$ cat config.mk
export PLATFORM = ihp-sg13g2
export DESIGN_NAME = debounce_arbiter
export DESIGN_NICKNAME = d
export VERILOG_FILES = /design/src/rtl/debounce_arbiter.sv
export SDC_FILE = /design/constraint.sdc
export NUM_CORES = 1
export LEC_CHECK = 0
export BUFFER_PORTS_ARGS = -buffer_cell sg13g2_buf_2
export CORE_ASPECT_RATIO = 1.2
export CORE_MARGIN = 30
export CORE_UTILIZATION = 30
export DETAILED_ROUTE_END_ITERATION = 6
export SLEW_MARGIN = 15
export SYNTH_ARGS = -nofsm -noshare
export SYNTH_HDL_FRONTEND = slang
export SYNTH_SLANG_ARGS = --single-unit
$ cat constraint.sdc
create_clock -name clock -period 2.4 [get_ports clock]
set_input_delay 0.24 -clock clock [delete_from_list [all_inputs] [get_ports clock]]
set_output_delay 0.24 -clock clock [all_outputs]
set_load 0.01 [all_outputs]
$ cat src/rtl/debounce_arbiter.sv
// debounce_arbiter: debounces N raw buttons using one shared settle timer granted round-robin
module debounce_arbiter #(
  parameter int N_BUTTONS = 4,
  parameter int IDX_W = 2,
  parameter int SETTLE_CYCLES = 30000000,
  parameter int CNT_W = 26
) (
  input  logic clock,
  input  logic reset,
  input  logic [N_BUTTONS-1:0] btn_raw,
  output logic [N_BUTTONS-1:0] debounced,
  output logic [N_BUTTONS-1:0] press,
  output logic [N_BUTTONS-1:0] release_pulse,
  output logic busy,
  output logic [IDX_W-1:0] active_idx
);
  typedef enum logic [1:0] {IDLE, SETTLE, COMMIT} state_t;
  localparam logic [CNT_W-1:0] LAST = CNT_W'(SETTLE_CYCLES - 1);
  state_t state, state_n;
  logic [N_BUTTONS-1:0] s1, sync, m;
  logic [IDX_W-1:0] rr_ptr, idx, pick, nxt;
  logic [CNT_W-1:0] timer;
  logic target, found, bounce;
  assign m = sync ^ debounced;
  assign nxt = IDX_W'((int'(idx) + 1) % N_BUTTONS);
  assign bounce = sync[idx] != target;
  assign busy = state != IDLE;
  assign active_idx = idx;
  // first mismatching button at or after rr_ptr, wrapping
  always_comb begin
    pick = '0;
    found = 1'b0;
    for (int i = 0; i < N_BUTTONS; i++) begin
      if (!found && m[(int'(rr_ptr) + i) % N_BUTTONS]) begin
        found = 1'b1;
        pick = IDX_W'((int'(rr_ptr) + i) % N_BUTTONS);
      end
    end
  end
  always_comb begin
    state_n = IDLE;
    state_n = state == IDLE ? (found ? SETTLE : IDLE) :
              state == SETTLE ? (bounce ? IDLE : timer == LAST ? COMMIT : SETTLE) : IDLE;
  end
  always_ff @(posedge clock) begin
    if (reset) begin
      state <= IDLE;
      s1 <= '0;
      sync <= '0;
      rr_ptr <= '0;
      idx <= '0;
      target <= 1'b0;
      timer <= '0;
      debounced <= '0;
      press <= '0;
      release_pulse <= '0;
    end else begin
      state <= state_n;
      s1 <= btn_raw;
      sync <= s1;
      press <= '0;
      release_pulse <= '0;
      if (state == IDLE && found) begin
        idx <= pick;
        target <= sync[pick];
        timer <= '0;
      end
      if (state == SETTLE) begin
        if (bounce) rr_ptr <= nxt;
        else if (timer != LAST) timer <= timer + 1'b1;
      end
      if (state == COMMIT) begin
        debounced[idx] <= target;
        press[idx] <= target;
        release_pulse[idx] <= ~target;
        rr_ptr <= nxt;
      end
    end
  end
endmodule

$ cat ihp-sg13g2_excerpts/config.mk
# From ihp-sg13g2/config.mk (excerpt)
# A value set with ?= is a default, which the design's own settings replace.
export DONT_USE_CELLS += \
sg13g2_lgcp_1 \
sg13g2_sighold \
sg13g2_slgcp_1 \
sg13g2_dfrbp_2
export MIN_ROUTING_LAYER    ?= Metal2
export MAX_ROUTING_LAYER    ?= Metal5
$ cat ihp-sg13g2_excerpts/tech.lef
# From ihp-sg13g2/lef/sg13g2_tech.lef (excerpt)
LAYER Metal1
  TYPE ROUTING ;
  DIRECTION HORIZONTAL ;
  PITCH 0.42 ;
  WIDTH 0.16 ;
END Metal1
LAYER Metal2
  TYPE ROUTING ;
  DIRECTION VERTICAL ;
  PITCH 0.48 ;
  WIDTH 0.20 ;
END Metal2
LAYER Metal3
  TYPE ROUTING ;
  DIRECTION HORIZONTAL ;
  PITCH 0.42 ;
  WIDTH 0.20 ;
END Metal3
LAYER Metal4
  TYPE ROUTING ;
  DIRECTION VERTICAL ;
  PITCH 0.48 ;
  WIDTH 0.20 ;
END Metal4
LAYER Metal5
  TYPE ROUTING ;
  DIRECTION HORIZONTAL ;
  PITCH 0.42 ;
  WIDTH 0.20 ;
END Metal5
# From ihp-sg13g2/lef/sg13g2_stdcell.lef (excerpt)
SITE CoreSite
  CLASS CORE ;
  SIZE 0.48 BY 3.78 ;
END CoreSite
$ cat ihp-sg13g2_excerpts/setRC.tcl
# From ihp-sg13g2/setRC.tcl (excerpt)
# kohm/um and pF/um, for estimates until the routed wires are extracted.
set_layer_rc -layer Metal2 -resistance 2.53519E-03 -capacitance 1.69121E-04
set_layer_rc -layer Metal3 -resistance 1.54329E-03 -capacitance 1.82832E-04
set_layer_rc -layer Metal4 -resistance 6.31424E-04 -capacitance 1.66454E-04
set_layer_rc -layer Metal5 -resistance 6.84051E-04 -capacitance 8.57431E-05
set_wire_rc -signal -resistance 2.07259E-03 -capacitance 1.73072E-04
set_wire_rc -clock -resistance 2.48603E-03 -capacitance 1.44812E-04
$ cat ihp-sg13g2_excerpts/cells.lib
/* Excerpt of the cell library that the flow read, with its values unchanged. It holds, for a
   selection of cell families, the type with the most instances after synthesis (run 1). Some cells
   of the worst setup path after layout (run 1) are included. Some of that path's arcs have their
   delay table, in full. Everything else is left out. */
/* ihp-sg13g2/lib/sg13g2_stdcell_typ_1p20V_25C.lib */
library (sg13g2_stdcell_typ_1p20V_25C) {
  delay_model : table_lookup;
  capacitive_load_unit (1,pf);
  leakage_power_unit : "1pW";
  time_unit : "1ns";
  voltage_unit : "1V";
  input_threshold_pct_fall : 50;
  input_threshold_pct_rise : 50;
  nom_temperature : 25;
  nom_voltage : 1.2;
  output_threshold_pct_fall : 50;
  output_threshold_pct_rise : 50;
  slew_lower_threshold_pct_fall : 20;
  slew_lower_threshold_pct_rise : 20;
  slew_upper_threshold_pct_fall : 80;
  slew_upper_threshold_pct_rise : 80;
  operating_conditions (sg13g2_stdcell_typ_1p20V_25C) {
    process : 1;
    temperature : 25;
    voltage : 1.2;
  }
  lu_table_template (TIMING_DELAY_7x7ds1) {
    variable_1 : input_net_transition;
    variable_2 : total_output_net_capacitance;
  }
  cell (sg13g2_and4_2) {
    area : 16.3296;
    pin (X) {
      direction : "output";
      function : "(A*B*C*D)";
      timing () {
        related_pin : "B";
        timing_sense : positive_unate;
        timing_type : combinational;
        cell_rise (TIMING_DELAY_7x7ds1) {
          index_1 ("0.0186, 0.0966, 0.174, 0.3294, 0.6408, 1.263, 2.5074");
          index_2 ("0.001, 0.0468, 0.078, 0.1296, 0.216, 0.36, 0.6");
          values ( \
            "0.155848, 0.25536, 0.30266, 0.376285, 0.496737, 0.69657, 1.02923", \
            "0.186775, 0.286222, 0.333966, 0.40784, 0.528726, 0.729299, 1.0614", \
            "0.213057, 0.31363, 0.361474, 0.435589, 0.556512, 0.756445, 1.08883", \
            "0.255704, 0.359395, 0.407489, 0.482379, 0.603375, 0.803227, 1.13588", \
            "0.320903, 0.430683, 0.48027, 0.554422, 0.675076, 0.875278, 1.20759", \
            "0.414826, 0.538418, 0.589043, 0.663242, 0.784082, 0.982781, 1.3152", \
            "0.547761, 0.693038, 0.749237, 0.828113, 0.949777, 1.14785, 1.47862" \
          );
        }
      }
    }
    pin (A) {
      direction : "input";
      capacitance : 0.00237367;
    }
    pin (B) {
      direction : "input";
      capacitance : 0.00249258;
    }
    pin (C) {
      direction : "input";
      capacitance : 0.00249039;
    }
    pin (D) {
      direction : "input";
      capacitance : 0.0024971;
    }
  }
  cell (sg13g2_dfrbpq_1) {
    area : 48.9888;
    cell_leakage_power : 510.516;
    pin (Q) {
      direction : "output";
      function : "IQ";
      timing () {
        related_pin : "CLK";
        timing_sense : non_unate;
        timing_type : rising_edge;
        cell_rise (TIMING_DELAY_7x7ds1) {
          index_1 ("0.0186, 0.0966, 0.174, 0.3294, 0.6408, 1.263, 2.5074");
          index_2 ("0.001, 0.0234, 0.039, 0.0648, 0.108, 0.18, 0.3");
          values ( \
            "0.156312, 0.221556, 0.264872, 0.336742, 0.456284, 0.655461, 0.98727", \
            "0.193883, 0.259702, 0.303134, 0.374646, 0.494267, 0.693571, 1.02603", \
            "0.219552, 0.28525, 0.328671, 0.400172, 0.519756, 0.718981, 1.05283", \
            "0.258003, 0.323679, 0.367198, 0.438686, 0.558207, 0.75734, 1.0894", \
            "0.313349, 0.378983, 0.422406, 0.494019, 0.613563, 0.812697, 1.14462", \
            "0.389671, 0.455303, 0.498808, 0.570266, 0.689911, 0.889149, 1.22102", \
            "0.492522, 0.55849, 0.601935, 0.673454, 0.793027, 0.992345, 1.32417" \
          );
        }
      }
    }
    pin (CLK) {
      direction : "input";
      capacitance : 0.00276968;
    }
    pin (D) {
      direction : "input";
      capacitance : 0.00141962;
    }
    pin (RESET_B) {
      direction : "input";
      capacitance : 0.00508666;
    }
    ff (IQ,IQN) {
      clear : "RESET_B'";
      clocked_on : "CLK";
      next_state : "D";
    }
  }
  cell (sg13g2_nand3_1) {
    area : 9.072;
    cell_leakage_power : 87.1848;
    pin (Y) {
      direction : "output";
      function : "!(A*B*C)";
    }
    pin (A) {
      direction : "input";
      capacitance : 0.00287977;
    }
    pin (B) {
      direction : "input";
      capacitance : 0.00300949;
    }
    pin (C) {
      direction : "input";
      capacitance : 0.00297917;
    }
  }
  cell (sg13g2_nand4_1) {
    area : 10.8864;
    pin (Y) {
      direction : "output";
      function : "!(A*B*C*D)";
      timing () {
        related_pin : "C";
        timing_sense : negative_unate;
        timing_type : combinational;
        cell_rise (TIMING_DELAY_7x7ds1) {
          index_1 ("0.0186, 0.0966, 0.174, 0.3294, 0.6408, 1.263, 2.5074");
          index_2 ("0.001, 0.0234, 0.039, 0.0648, 0.108, 0.18, 0.3");
          values ( \
            "0.0334166, 0.0978735, 0.141451, 0.213195, 0.33303, 0.532658, 0.864787", \
            "0.06469, 0.141592, 0.186053, 0.257934, 0.377684, 0.577769, 0.909488", \
            "0.0828102, 0.177369, 0.226036, 0.300052, 0.420269, 0.619504, 0.951674", \
            "0.107008, 0.234149, 0.294039, 0.379005, 0.506083, 0.707777, 1.04007", \
            "0.137936, 0.317324, 0.397594, 0.507443, 0.659153, 0.87899, 1.21906", \
            "0.172154, 0.42507, 0.538469, 0.687246, 0.890213, 1.16166, 1.54586", \
            "0.203411, 0.556403, 0.721072, 0.936954, 1.21613, 1.58419, 2.07381" \
          );
        }
      }
    }
    pin (A) {
      direction : "input";
      capacitance : 0.00287103;
    }
    pin (B) {
      direction : "input";
      capacitance : 0.00301034;
    }
    pin (C) {
      direction : "input";
      capacitance : 0.00302907;
    }
    pin (D) {
      direction : "input";
      capacitance : 0.00299934;
    }
  }
  cell (sg13g2_nor2_1) {
    area : 7.2576;
    cell_leakage_power : 82.9235;
    pin (Y) {
      direction : "output";
      function : "!(A+B)";
    }
    pin (A) {
      direction : "input";
      capacitance : 0.00304068;
    }
    pin (B) {
      direction : "input";
      capacitance : 0.00291906;
    }
  }
}
After elaboration in Yosys (flattened, before gate mapping)
Index checks and enable logic that the tools add are counted.
W data, S select, Z words.
{"block": "word_totals", "in_bits": 6, "regBits": 53}
{"block": "classes", "muxes": 38, "n_bitwise": 8, "magnitude_cmp": 7, "eq_ne": 5, "n_reduce_logical": 17, "addsub": 5}
{"cell": "$mux W26", "count": 4}
{"cell": "$add A26 B1 Y26 const B", "count": 1}
{"cell": "$eq A26 B25 Y1 const B", "count": 1}
{"cell": "$ne A26 B25 Y1 const B", "count": 1}
{"cell": "$mux W2", "count": 11}
{"cell": "$mux W1", "count": 15}
{"cell": "$bmux W1 S2", "count": 6}
{"cell": "$lt A3 B4 Y1 const B", "count": 3}
{"cell": "$lt A2 B3 Y1 const B", "count": 3}
{"cell": "$and A4 B4 Y4", "count": 2}
{"cell": "$reduce_or A2 Y1", "count": 4}
{"cell": "$reduce_bool A2 Y1", "count": 3}
{"cell": "$logic_and A1 B1 Y1", "count": 5}
{"cell": "$add A2 B1 Y2 const B", "count": 2}
{"cell": "$add A2 B2 Y2 const B", "count": 2}
{"cell": "$bwmux W4", "count": 1}
{"cell": "$xor A4 B4 Y4", "count": 1}
{"cell": "$and A1 B1 Y1 const A", "count": 3}
{"cell": "$logic_not A1 Y1", "count": 3}
{"cell": "$demux W1 S2", "count": 1}
{"cell": "$eq A2 B1 Y1 const B", "count": 1}
{"cell": "$eq A2 B2 Y1 const B", "count": 1}
{"cell": "$ge A2 B1 Y1 const B", "count": 1}
{"cell": "$logic_not A2 Y1", "count": 1}
{"cell": "3 further kinds", "count": 4}

Depth between registers and ports, before layout
Gate-level depths: netlist (run 1).
{"block": "depth", "ltp_word": 19, "depth_mapped": 8, "depth_no_buf": 6}

Worst setup path before layout (run 1)
OpenSTA, ideal clock, no wires.
{"block": "synth_timing", "path_type": "register -> register", "start": "reg idx[0] (netlist: active_idx[0])", "end": "reg timer[21]", "path_stages_with_launch": 9, "setup_time_ps": 123, "path_buffers": 2, "setup_slack_ps": 1008, "synth_period_minus_slack_ps": 1392, "required_ps": 2277, "arrival_ps": 1269, "cell_sequence": "dfrbpq_1 -> mux4_1 -> xnor2_1 -> and2_1 -> buf_4 -> buf_2 -> nand4_1 -> nand4_1 -> o21ai_1"}
{"block": "synth_via", "elab_chain_cells": 5}
{"item": "start: declaration", "line": "21", "text": "logic [IDX_W-1:0] rr_ptr, idx, pick, nxt;"}
{"item": "start signal: assignment", "line": "64", "text": "idx <= pick;"}
{"item": "$bmux W1 S2", "line": "26", "text": "assign bounce = sync[idx] != target;"}
{"item": "$mux W1 (not written as such)", "line": "26"}
{"item": "$ne A1 B1 Y1", "line": "26"}
{"item": "$mux W26", "line": "69", "text": "if (bounce) rr_ptr <= nxt;"}
{"item": "$mux W26", "line": "68", "text": "if (state == SETTLE) begin"}
{"item": "end signal: assignment", "line": "70", "text": "else if (timer != LAST) timer <= timer + 1'b1;"}
{"item": "end: declaration", "line": "22", "text": "logic [CNT_W-1:0] timer;"}
No other way between the ends. The select of a mux whose other input is x is not followed.
A chain may end at the register's enable or synchronous reset.

Final worst setup path (run 1)
{"block": "layout_timing", "start": "reg timer[0]", "end": "reg timer[8]"}
{"block": "layout_via", "elab_chain_cells": 4, "elab_cells_between_ends": 5, "classes_between": "1 x add/sub; 1 x eq/ne; 3 x mux"}
{"item": "$add A26 B1 Y26 / $ne A26 B25 Y1 (equally long branches)", "line": "70"}
{"item": "$mux W26 (*)", "line": "70"}
{"item": "$mux W26 (*)", "line": "69"}
{"item": "$mux W26 (*)", "line": "68"}
Mark *: on every way between the ends. The rest lies on a longest branch, timed or not.

Cells and area after synthesis (run 1), for the excerpt's cell types
{"cell": "dfrbpq_1", "count": 53, "total_area_um2": 2596.4}
{"cell": "nand3_1", "count": 28, "total_area_um2": 254.0}
{"cell": "nor2_1", "count": 23, "total_area_um2": 166.9}
{"cell": "nand4_1", "count": 13, "total_area_um2": 141.5}
{"cell": "and4_2", "count": 1, "total_area_um2": 16.3}
{"cell": "types not in the excerpt (29)", "count": 195, "total_area_um2": 2008.4}
{"cell": "all cells", "count": 313, "total_area_um2": 5183.6}

Worst setup path after layout (run 1), arc by arc
Extracted parasitics: loads include the wires, and delays are computed at the effective capacitance, not at the whole load.
{"block": "layout_launch", "path_type": "register -> register", "launch_clock_arrival_ns": 0.1729}
{"cell": "dfrbpq_1", "arc": "CLK->Q", "edges": "rise->rise", "wire_delay_in_ns": 0.0000, "input_transition_ns": 0.0311, "fanout": 7, "load_cap_pF": 0.0255, "arc_delay_ns": 0.2334}
{"cell": "and4_2", "arc": "B->X", "edges": "rise->rise", "wire_delay_in_ns": 0.0001, "input_transition_ns": 0.1092, "fanout": 5, "load_cap_pF": 0.0187, "arc_delay_ns": 0.2296}
{"cell": "nand4_1", "arc": "C->Y", "edges": "rise->fall", "wire_delay_in_ns": 0.0002, "input_transition_ns": 0.0708, "fanout": 4, "load_cap_pF": 0.0195, "arc_delay_ns": 0.2452}
{"cell": "nor4_2", "arc": "A->Y", "edges": "fall->rise", "wire_delay_in_ns": 0.0003, "input_transition_ns": 0.2430, "fanout": 7, "load_cap_pF": 0.0329, "arc_delay_ns": 0.3604}
{"cell": "buf_1", "arc": "A->X", "edges": "rise->rise", "wire_delay_in_ns": 0.0005, "input_transition_ns": 0.3274, "fanout": 8, "load_cap_pF": 0.0421, "arc_delay_ns": 0.2540}
{"cell": "nor3_2", "arc": "C->Y", "edges": "rise->fall", "wire_delay_in_ns": 0.0004, "input_transition_ns": 0.1772, "fanout": 8, "load_cap_pF": 0.0345, "arc_delay_ns": 0.1295}
{"cell": "nand4_1", "arc": "C->Y", "edges": "fall->rise", "wire_delay_in_ns": 0.0003, "input_transition_ns": 0.0968, "fanout": 1, "load_cap_pF": 0.0041, "arc_delay_ns": 0.0754}
{"cell": "nand4_1", "arc": "D->Y", "edges": "rise->fall", "wire_delay_in_ns": 0.0000, "input_transition_ns": 0.0525, "fanout": 1, "load_cap_pF": 0.0025, "arc_delay_ns": 0.1060}
{"block": "layout_path_end", "arrival_ns": 1.8082, "required_ns": 2.4392, "setup_slack_ns": 0.6310}

==> results of run 1 <==
-- per-layer routing --
layer | global-route usage, % | part of all wire [%]
Metal2 | 8.80 | 55
Metal3 | 4.91 | 40
Metal4 | 0.0722 | 5.1
Metal5 | 0 | 0.022
-- registers in the layout (all words and copies together) (netlist names) --
name	flops
active_idx	2
debounced	4
press	4
release_pulse	4
rr_ptr	2
s1	4
state	2
sync	4
target	1
timer	26
-- synthesized netlist by cell type (5+ instances only) --
library cell,count
nand2b_1,11
nand3_1,28
dfrbpq_1,53
buf_1,8
and2_1,13
nor4_1,12
mux2_1,7
a21oi_1,19
nor2b_1,16
or2_1,6
and3_1,5
inv_1,13
nand2_1,20
nor2_1,23
o21ai_1,22
nor3_1,6
xnor2_1,6
nand4_1,13
-- logic make-up after synthesis --
logic type / share of synthesized area, %
AO/OA/AOI/OAI: 8.61
XOR/XNOR: 2.52
buffers and inverters: 4.03
flip-flops: 50.1
multiplexers: 3.92
other: 0.140
AND/OR/NAND/NOR: 30.7
-- metrics by stage --
stage	total power (W)	hold slack (ps)	cell area [µm²]
4_1_cts	0.00184	204	5960
5_1_grt	0.00188	196	5960
3_3_place_gp	0.00134	250	5740
2_1_floorplan	0.00132	246	5560
3_5_place_dp	0.00135	252	5740
6_report	0.00183	217	5960
-- layout make-up --
type                    count  area (µm²)
repair buffers             38         312
flip-flops and latches     53        2600
clock buffers               9         212
tie cells                  53         385
multi-input cells         232        2370
clock inverters             3        16.3
inverters                  13        70.8
fillers                  1132       11200
-- worst max-delay path, cell delays in order, from the launching register on --
cell	delay, ps
dfrbpq_1	230
and4_2	230
nand4_1	250
nor4_2	360
buf_1	250
nor3_2	130
nand4_1	80
nand4_1	110
-- where the power goes --
part	internal, W	switching (W)	total, W
clock network	0.000280	0.000209	0.000490
logic	0.0000418	0.0000739	0.000116
registers	0.00121	0.00000899	0.00122
-- worst max-delay path by stage --
| stage | to | start | slack, ps |
|---|---|---|---|
| floorplan | timer[21] | active_idx[0] | 1010 |
| global placement | timer[8] | timer[0] | 710 |
| detailed placement | timer[8] | timer[0] | 670 |
| CTS | timer[8] | timer[0] | 660 |
| global route | timer[8] | timer[0] | 520 |
| finish | timer[8] | timer[0] | 630 |
==> key figures, run 1 <==
Clock network
  – # clock sinks: 53
  – Clk slew on worst S/H paths: 30 ps
  – Root Buffer: buf_8
  – Hold buffers post-CTS: 0
  – H-tree depth: 3
  – Later-pin clock latency in the skew report: 170 ps
  – Num CTS Buffers: 9
  – Post-CTS Resized: 0
  – CTS tree: built
  – Clock buffer depth: 2
  – Setup Fix Bufs, Post-CTS: 0

Synthesis
  – Main synth FF type: dfrbpq_1
  – #FFs+latches synth: 53
  – Post-synthesis sequential area ratio: 50.1%
  – Top post-synthesis cells by area: dfrbpq_1 (50%), nand3_1 (4.9%), o21ai_1 (3.9%)
  – Cells after Synth: 313
  – Syn. warnings: 1
  – Post-Syn Area per Cell: 16.6 µm²
  – Largest area contributor in the netlist: dfrbpq_1
  – Synth unique cells: 34
  – Post-synth top area share: 50.1%
  – Cell Area, Synth: 0.00518 mm²

Placed design
  – Post-DP HPWL: 6.98 mm
  – Post-Place Setup Slack: 670 ps
  – Placed insts: 389
  – Global placer's final weighted congestion: 0.494
  – Count of input and output buffers: 20

Detailed routing
  – Detail Route Metal4 WL: 454 µm
  – Routed wl Metal3: 3.60 mm
  – Drt pass-1 iters: 4
  – Routed WL per cell: 22.2 µm
  – Metal2 Routed Length: 4.86 mm
  – Final ANT Viol Nets: 0
  – Post-route DRC: 0
  – Starting DRT DRC Count: 95
  – Drt total wl: 8.92 mm
  – Vias per cell: 6.00
  – Routed vias: 2408

Cells and area
  – Final core occ: 34.7%
  – Antenna diode count: 0
  – Final std cells w/o fill: 401
  – Fraction of layout cells with a size suffix above 1: 8.98%
  – Area Growth Syn to Fin: 15.1%
  – Fin nets: 406
  – Most frequent cells in the layout: dfrbpq_1 (53), tiehi (53), nand3_1 (28), nor2_1 (23), o21ai_1 (22)

STA
  – RSZ-0062 raised after global routing: no
  – Max-slew violations: 0
  – Final Cycle Share: 73.7%
  – Final Hold Violating Endpoints: 0
  – Slew margin rel.: 83.6%
  – Post-route setup TNS: 0 ps
  – Worst Tran Pin Value: 411 ps
  – Final Setup Violations: 0
  – Clock skew: 3.68 ps
  – Max-fanout violation count: 0
  – Max Fclk: 565 MHz
  – Min Clock Period, post-route: 1770 ps
  – Fin worst setup slack: 631 ps

Floorplan
  – Number of I/O pins: 21
  – Die area: 0.0367 mm²
  – # rows: 38
  – Die Ht: 204 µm
  – Core area: 0.0172 mm²
  – Initial Util: 30.2%
  – DIE WIDTH: 180 µm
  – Tapcells: 0

Critical path
  – Worst setup EP type: flop
  – Worst r2r dst: timer[8]
  – Worst EP required: 2440 ps
  – Critical path peak fanout: 8
  – Data arrival time of the critical path: 1810 ps
  – Crit Path Class: reg -> reg
  – R2R Path Start: timer[0]
  – Worst Setup Start Kind: flop
  – FF-to-FF path depth: 7
  – Reg2Reg Setup Slack: 630 ps

GRT
  – GR Overflow Total: 0
  – Initial antenna violation count: 0
  – Largest net degree at the start of global routing: 9
  – Total global-route track usage: 3.35%
  – Number of global-route vias before repair: 2365
  – First-pass GRT wire length: 14.1 mm

Worst hold path
  – Hold Path Sink: s1[1]
  – Hold WC Path Type: in -> reg
  – HP Start: btn_raw[1]
  – Hold depth: 2

Pwr
  – PD cells: 306 mW/mm²
  – VDD IR max: 0.00671 V
  – Leak: 717 nW

Job
  – Max_cap viols: 0

Status
  – Status: complete, no violations
No activity file was read; power rests on OpenSTA's default activity.
==> run 2: changes to the inputs <==
==> constraint.sdc (replaced) <==
create_clock -name clock -period 1.5 [get_ports clock]
set_input_delay 0.15 -clock clock [delete_from_list [all_inputs] [get_ports clock]]
set_output_delay 0.15 -clock clock [all_outputs]
set_load 0.01 [all_outputs]
==> key figures, run 2 (synthesis results as in run 1) <==
Detailed routing
  – Vias per cell: 5.64 (was 6.00)
  – Routed WL per cell: 21.5 µm (was 22.2 µm)
  – Starting DRT DRC Count: 104 (was 95)
  – Post-route DRC: 0 (unchanged)
  – Drt pass-1 iters: 4 (unchanged)
  – Drt total wl: 9.12 mm (was 8.92 mm)
  – Final ANT Viol Nets: 0 (unchanged)
  – Routed vias: 2390 (was 2408)

STA
  – Final Hold Violating Endpoints: 0 (unchanged)
  – Worst Tran Pin Value: 289 ps (was 411 ps)
  – Max-slew violations: 0 (unchanged)
  – Max-fanout violation count: 0 (unchanged)
  – RSZ-0062 raised after global routing: no (unchanged)
  – Min Clock Period, post-route: 1400 ps (was 1770 ps)
  – Clock skew: 3.57 ps (was 3.68 ps)
  – Max Fclk: 715 MHz (was 565 MHz)
  – Final Setup Violations: 0 (unchanged)
  – Fin worst setup slack: 101 ps (was 631 ps)
  – Post-route setup TNS: 0 ps (unchanged)
  – Final Cycle Share: 93.3% (was 73.7%)
  – Slew margin rel.: 88.5% (was 83.6%)

GRT
  – GRT Metal4 Usage: 0.0241% (was 0.0722%)
  – Total global-route track usage: 3.43% (was 3.35%)
  – GR Overflow Total: 0 (unchanged)
  – GR Util Metal2: 9.53% (was 8.80%)
  – Metal3 Use GR: 4.64% (was 4.91%)
  – Initial antenna violation count: 0 (unchanged)
  – Number of global-route vias before repair: 2368 (was 2365)
  – Grt peak-use layer: Metal2 (unchanged)
  – Largest net degree at the start of global routing: 9 (unchanged)
  – First-pass GRT wire length: 14.3 mm (was 14.1 mm)

Placed design
  – Post-Place Setup Slack: 52.2 ps (was 670 ps)
  – Count of input and output buffers: 20 (unchanged)
  – Post-DP HPWL: 7.15 mm (was 6.98 mm)
  – Placed insts: 406 (was 389)
  – Global placer's final weighted congestion: 0.496 (was 0.494)

Floorplan
  – DIE WIDTH: 180 µm (unchanged)
  – Number of I/O pins: 21 (unchanged)
  – # rows: 38 (unchanged)
  – Initial Util: 30.2% (unchanged)
  – Die Ht: 204 µm (unchanged)
  – Tapcells: 0 (unchanged)
  – Die area: 0.0367 mm² (unchanged)
  – Core area: 0.0172 mm² (unchanged)

Cells and area
  – Seq. cell area: 0.00260 mm² (unchanged)
  – Final std cells w/o fill: 424 (was 401)
  – Fraction of layout cells with a size suffix above 1: 10.8% (was 8.98%)
  – Area Growth Syn to Fin: 19.6% (was 15.1%)
  – Max reg flops: 26 (unchanged)
  – Largest register by flop count: timer (unchanged)
  – Antenna diode count: 0 (unchanged)
  – Area of the multi-input gates: 0.00238 mm² (was 0.00237 mm²)
  – Layout fillers: 1140 (was 1132)
  – Fin nets: 429 (was 406)
  – Most frequent cells in the layout: dfrbpq_1 (53), tiehi (53), buf_1 (33), nand3_1 (28), buf_2 (24) (was dfrbpq_1 (53), tiehi (53), nand3_1 (28), nor2_1 (23), o21ai_1 (22))

Pwr
  – Leak: 702 nW (was 717 nW)
  – Net switching power: 0.000474 W (was 0.000292 W)
  – Sw frac: 16.1% (was 16.0%)
  – P_int: 0.00248 W (was 0.00153 W)
  – Comb pwr share: 7.4% (was 6.3%)
  – PD cells: 476 mW/mm² (was 306 mW/mm²)
  – Reg power frac: 66.0% (was 66.8%)
  – VDD IR max: 0.00893 V (was 0.00671 V)
  – Clk network pwr share: 26.6% (was 26.8%)

Clock network
  – # clock sinks: 53 (unchanged)
  – Later-pin clock latency in the skew report: 180 ps (was 170 ps)
  – Num CTS Buffers: 9 (unchanged)
  – Clock buffer depth: 2 (unchanged)
  – Root Buffer: buf_8 (unchanged)
  – Clk slew on worst S/H paths: 30 ps (about the same)
  – CTS tree: built (unchanged)
  – H-tree depth: 3 (unchanged)
  – Hold buffers post-CTS: 0 (unchanged)

Status
  – Status: complete, no violations (unchanged)

Critical path
  – Critical Path, Cell by Cell: and4_2, nand4_1, buf_2, buf_1, nor4_2, buf_1, nor4_1, o21ai_1, nand3_1 (was and4_2, nand4_1, nor4_2, buf_1, nor3_2, nand4_1, nand4_1)
  – Worst EP required: 1550 ps (was 2440 ps)
  – Max stage delay on crit path: 210 ps (was 360 ps)
  – Critical path peak fanout: 6 (was 8)
  – Crit Path Class: reg -> reg (unchanged)
  – Data arrival time of the critical path: 1450 ps (was 1810 ps)
  – Most frequent CP cell: buf_1 (was nand4_1)
  – Worst setup EP type: flop (unchanged)
  – Slowest CP cell: dfrbpq_1 (was nor4_2)
  – Worst Setup Start Kind: flop (unchanged)

Worst hold path
  – Hold WC Path Type: in -> reg (unchanged)

Job
  – Max_cap viols: 0 (unchanged)
-- run 2: changes by cell type in the layout (fill, tap and decap cells not counted) --
cell / previous run / this run
buf_1: 18 / 33
nor2_1: 23 / 22
and2_1: 13 / 12
and2_2: 0 / 1
buf_2: 20 / 24
nor2_2: 0 / 1
buf_8: 9 / 12
buf_4: 0 / 1
-- run 2: what timing repair did --
action	4_1_cts	5_1_grt
setup buffers	0	6
gates resized for setup	0	3
endpoints found under the hold margin	0	0
setup endpoints to repair	0	13
-- run 2: worst max-delay path, delay by kind of cell (launching register included) --
family	cells	cell delay [ps]
AO/OA/AOI/OAI	1	90
AND/OR/NAND/NOR	5	610
flip-flops	1	210
buffers and inverters	3	360
-- run 2: layout make-up --
type | instances | area share, %
timing repair buffer | 61 | 8.75
tie | 53 | 6.20
sequential | 53 | 41.9
inverter | 13 | 1.14
multi-input combinational | 232 | 38.3
clock inverter | 3 | 0.263
clock buffer | 9 | 3.42
-- run 2: final timing paths --
kind | endpoint | startpoint | slack, ps | depth (start not counted)
worst min register to register | sync[3] | s1[3] | 260 | 1
worst min-delay path | s1[3] | btn_raw[3] | 120 | 2
worst max register to register | timer[16] | timer[2] | 100 | 9
worst max-delay path | timer[16] | timer[2] | 100 | 9
-- run 2: per-layer routing --
| metal | part of all wire, % | wire [µm] |
|---|---|---|
| Metal3 | 38 | 3440 |
| Metal4 | 2.4 | 216 |
| Metal2 | 60 | 5460 |
| Metal5 | 0 | 0 |
-- run 2: power by group through the flow --
stage | combinational (W) | sequential [W] | clock, W
CTS | 0.000218 | 0.00195 | 0.000818
finish | 0.000219 | 0.00195 | 0.000786
detailed placement | 0.000217 | 0.00197 | 0
floorplan | 0.000138 | 0.00197 | 0
global placement | 0.000214 | 0.00197 | 0
global route | 0.000242 | 0.00195 | 0.000865
-- run 2: through the flow --
step | hold WS (ps) | total power [W] | cell area, µm² | utilization [%]
2_1_floorplan | 240 | 0.00211 | 5560 | -
3_3_place_gp | 249 | 0.00218 | 5920 | 34.5
3_5_place_dp | 248 | 0.00218 | 5920 | 34.5
4_1_cts | 111 | 0.00298 | 6150 | 35.8
5_1_grt | 106 | 0.00306 | 6200 | 36.1
6_report | 124 | 0.00295 | 6200 | 36.1
==> run 3: changes to the inputs <==
--- a/config.mk
+++ b/config.mk
@@ -5,11 +5,14 @@
 export SDC_FILE = /design/constraint.sdc
 export NUM_CORES = 1
 export LEC_CHECK = 0
+export ABC_AREA = 1
 export BUFFER_PORTS_ARGS = -buffer_cell sg13g2_buf_2
 export CORE_ASPECT_RATIO = 1.2
 export CORE_MARGIN = 30
 export CORE_UTILIZATION = 30
+export CTS_BUF_LIST = sg13g2_buf_2
 export DETAILED_ROUTE_END_ITERATION = 6
+export HOLD_SLACK_MARGIN = 0.02
 export SLEW_MARGIN = 15
 export SYNTH_ARGS = -nofsm -noshare
 export SYNTH_HDL_FRONTEND = slang
==> key figures, run 3 <==
Pwr
  – Net switching power: 0.000743 W (was 0.000474 W)
  – Leak: 650 nW (was 702 nW)
  – Sw frac: 23.8% (was 16.1%)
  – Comb pwr share: 21.8% (was 7.4%)
  – P_int: 0.00238 W (was 0.00248 W)
  – VDD IR max: 0.00636 V (was 0.00893 V)
  – Reg power frac: 65.0% (was 66.0%)
  – Clk network pwr share: 13.2% (was 26.6%)
  – PD cells: 488 mW/mm² (was 476 mW/mm²)

GRT
  – Initial antenna violation count: 0 (unchanged)
  – Number of global-route vias before repair: 2520 (was 2368)
  – First-pass GRT wire length: 15.1 mm (was 14.3 mm)
  – GR Overflow Total: 0 (unchanged)
  – Total global-route track usage: 3.56% (was 3.43%)
  – Largest net degree at the start of global routing: 9 (unchanged)

Placed design
  – Placed insts: 455 (was 406)
  – Placed inst area: 0.00595 mm² (was 0.00592 mm²)
  – Count of input and output buffers: 20 (unchanged)
  – Post-Place Setup Slack: -99.0 ps (was 52.2 ps)
  – Global placer's final weighted congestion: 0.469 (was 0.496)
  – Post-DP HPWL: 7.45 mm (was 7.15 mm)

Synthesis
  – Synth unique cells: 28 (was 34)
  – Post-synth top area share: 51.2% (was 50.1%)
  – Post-synthesis sequential area ratio: 51.2% (was 50.1%)
  – #FFs+latches synth: 53 (unchanged)
  – Main synth FF type: dfrbpq_1 (unchanged)
  – Post-Syn Area per Cell: 14.8 µm² (was 16.6 µm²)
  – Most instantiated library cell after synthesis: dfrbpq_1 (unchanged)
  – Syn. warnings: 1 (unchanged)
  – Cells after Synth: 343 (was 313)
  – Cell Area, Synth: 0.00507 mm² (was 0.00518 mm²)
  – Post-synth top cells: dfrbpq_1 (53), nand2_1 (50), nor2_1 (37) (was dfrbpq_1 (53), nand3_1 (28), nor2_1 (23))
  – Top post-synthesis cells by area: dfrbpq_1 (51%), nand2_1 (7.2%), a21oi_1 (6.4%) (was dfrbpq_1 (50%), nand3_1 (4.9%), o21ai_1 (3.9%))
  – Largest area contributor in the netlist: dfrbpq_1 (unchanged)

Critical path
  – Most frequent CP cell: nor2_2 (was buf_1)
  – Critical Path, Cell by Cell: nand2_2, nor3_2, nand4_1, buf_4, nor3_2, nand3_1, buf_4, nor2_2, nand2_2, nor2_2, buf_2, nor2_2, o21ai_1, a21oi_1 (was and4_2, nand4_1, buf_2, buf_1, nor4_2, buf_1, nor4_1, o21ai_1, nand3_1)
  – Max stage delay on crit path: 210 ps (about the same)
  – Slowest CP cell: dfrbpq_1 (unchanged)
  – Worst Path Buf+Inv: 3 (unchanged)
  – Worst setup EP type: flop (unchanged)
  – Worst Setup Start Kind: flop (unchanged)
  – Worst EP required: 1660 ps (was 1550 ps)
  – Top delay family on crit path: simple AND/OR/NAND/NOR gates (unchanged)
  – Critical path peak fanout: 5 (was 6)
  – Data arrival time of the critical path: 1650 ps (was 1450 ps)
  – Crit Path Class: reg -> reg (unchanged)

Floorplan
  – Core area: 0.0165 mm² (was 0.0172 mm²)
  – DIE WIDTH: 179 µm (was 180 µm)
  – Die Ht: 202 µm (was 204 µm)
  – Tapcells: 0 (unchanged)
  – Die area: 0.0362 mm² (was 0.0367 mm²)
  – Initial Util: 30.7% (was 30.2%)
  – Number of I/O pins: 21 (unchanged)
  – # rows: 37 (was 38)

Cells and area
  – Largest register by flop count: timer (unchanged)
  – Final instance area: 0.00640 mm² (was 0.00620 mm²)
  – Layout fillers: 1067 (was 1140)
  – Antenna diode count: 0 (unchanged)
  – Fin nets: 498 (was 429)
  – Most frequent cells in the layout: buf_1 (56), tiehi (53), nand2_1 (45), dfrbpq_1 (42), buf_2 (36) (was dfrbpq_1 (53), tiehi (53), buf_1 (33), nand3_1 (28), buf_2 (24))
  – Area Growth Syn to Fin: 26.3% (was 19.6%)
  – Fraction of layout cells with a size suffix above 1: 16.2% (was 10.8%)
  – Final std cells w/o fill: 493 (was 424)
  – Max reg flops: 26 (unchanged)
  – Most common cell after layout, fill and taps aside: buf_1

Detailed routing
  – Vias per cell: 5.41 (was 5.64)
  – Routed vias: 2665 (was 2390)
  – Routed WL per cell: 19.7 µm (was 21.5 µm)
  – Drt total wl: 9.71 mm (was 9.12 mm)
  – Final ANT Viol Nets: 0 (unchanged)
  – Post-route DRC: 0 (unchanged)
  – Drt pass-1 iters: 4 (unchanged)
  – Starting DRT DRC Count: 173 (was 104)

STA
  – Max-slew violations: 0 (unchanged)
  – Post-route setup TNS: 0 ps (unchanged)
  – RSZ-0062 raised after global routing: yes (was no)
  – Final Cycle Share: 99.6% (was 93.3%)
  – Final Hold Violating Endpoints: 0 (unchanged)
  – Worst Tran Pin Value: 250 ps (was 289 ps)
  – Max-fanout violation count: 0 (unchanged)
  – Min Clock Period, post-route: 1490 ps (was 1400 ps)
  – Fin worst setup slack: 6.19 ps (was 101 ps)
  – Slew margin rel.: 90.0% (was 88.5%)
  – Clock skew: 12.7 ps (was 3.57 ps)
  – Max Fclk: 669 MHz (was 715 MHz)
  – Final Setup Violations: 0 (unchanged)

Clock network
  – Root Buffer: buf_2 (was buf_8)
  – Later-pin clock latency in the skew report: 270 ps (was 180 ps)
  – Clk slew on worst S/H paths: 80 ps (was 30 ps)
  – H-tree depth: 3 (unchanged)
  – Clock buffer depth: 2 (unchanged)
  – CTS tree: built (unchanged)
  – # clock sinks: 53 (unchanged)
  – Num CTS Buffers: 9 (unchanged)

Status
  – Status: complete, no violations (unchanged)

Worst hold path
  – Hold WC Path Type: reg -> reg (was in -> reg)

Job
  – Max_cap viols: 0 (unchanged)
[run 3: final timing paths]
path	from	endpoint	slack [ps]	cells past startpoint
worst max-delay path	timer[0]	timer[19]	6	14
worst min-delay path	s1[3]	sync[3]	270	1
worst max register to register	timer[0]	timer[19]	6	14
worst min register to register	s1[3]	sync[3]	270	1
[run 3: routing by layer]
metal / wire length [µm] / global-route usage [%]
Metal2: 5430 / 9.48
Metal3: 3810 / 5.17
Metal4: 462 / 0
Metal5: 0 / 0
[run 3: kinds of logic after synthesis]
logic type             share of synthesized area, %
other                                         0.143
flip-flops                                     51.2
AND/OR/NAND/NOR                                29.5
XOR/XNOR                                       2.58
AO/OA/AOI/OAI                                  11.9
buffers and inverters                          4.61
[run 3: power by group through the flow]
stage	clock network (W)	registers [W]	logic (W)
floorplan	0	0.00206	0.000362
global placement	0	0.00206	0.000587
detailed placement	0	0.00207	0.000597
CTS	0.000442	0.00202	0.000619
global route	0.000493	0.00203	0.000755
finish	0.000413	0.00203	0.000680
[run 3: final cells by class]
type | count | area [µm²] | area share [%]
Clock buffer | 9 | 81.6 | 1.27
Inverter | 34 | 192 | 3.00
Multi-Input combinational cell | 249 | 2300 | 36.0
Sequential cell | 53 | 2620 | 40.8
Clock inverter | 3 | 16.3 | 0.255
Timing Repair Buffer | 92 | 809 | 12.6
Tie cell | 53 | 385 | 6.01
[run 3: metrics by stage]
stage               total power [W]  hold slack (ps)  utilization (%)
finish                      0.00312              271             38.8
global route                0.00328              288             38.8
CTS                         0.00308             20.9             37.1
detailed placement          0.00266              252             36.0
global placement            0.00265              250             36.0
floorplan                   0.00243              240                -
[run 3: worst register-to-register path, stage delays in order, from the launching register on]
cell	delay, ps
dfrbpq_1	210
nand2_2	70
nor3_2	90
nand4_1	110
buf_4	110
nor3_2	90
nand3_1	110
buf_4	100
nor2_2	60
nand2_2	60
nor2_2	120
buf_2	120
nor2_2	30
o21ai_1	40
a21oi_1	70
[run 3: timing repair]
item,CTS,global route
endpoints found under the hold margin,4,1
hold buffers,4,1
setup buffers,2,20
gates cloned,0,0
gates resized for setup,3,33
setup endpoints to repair,15,27
pin swaps,2,12
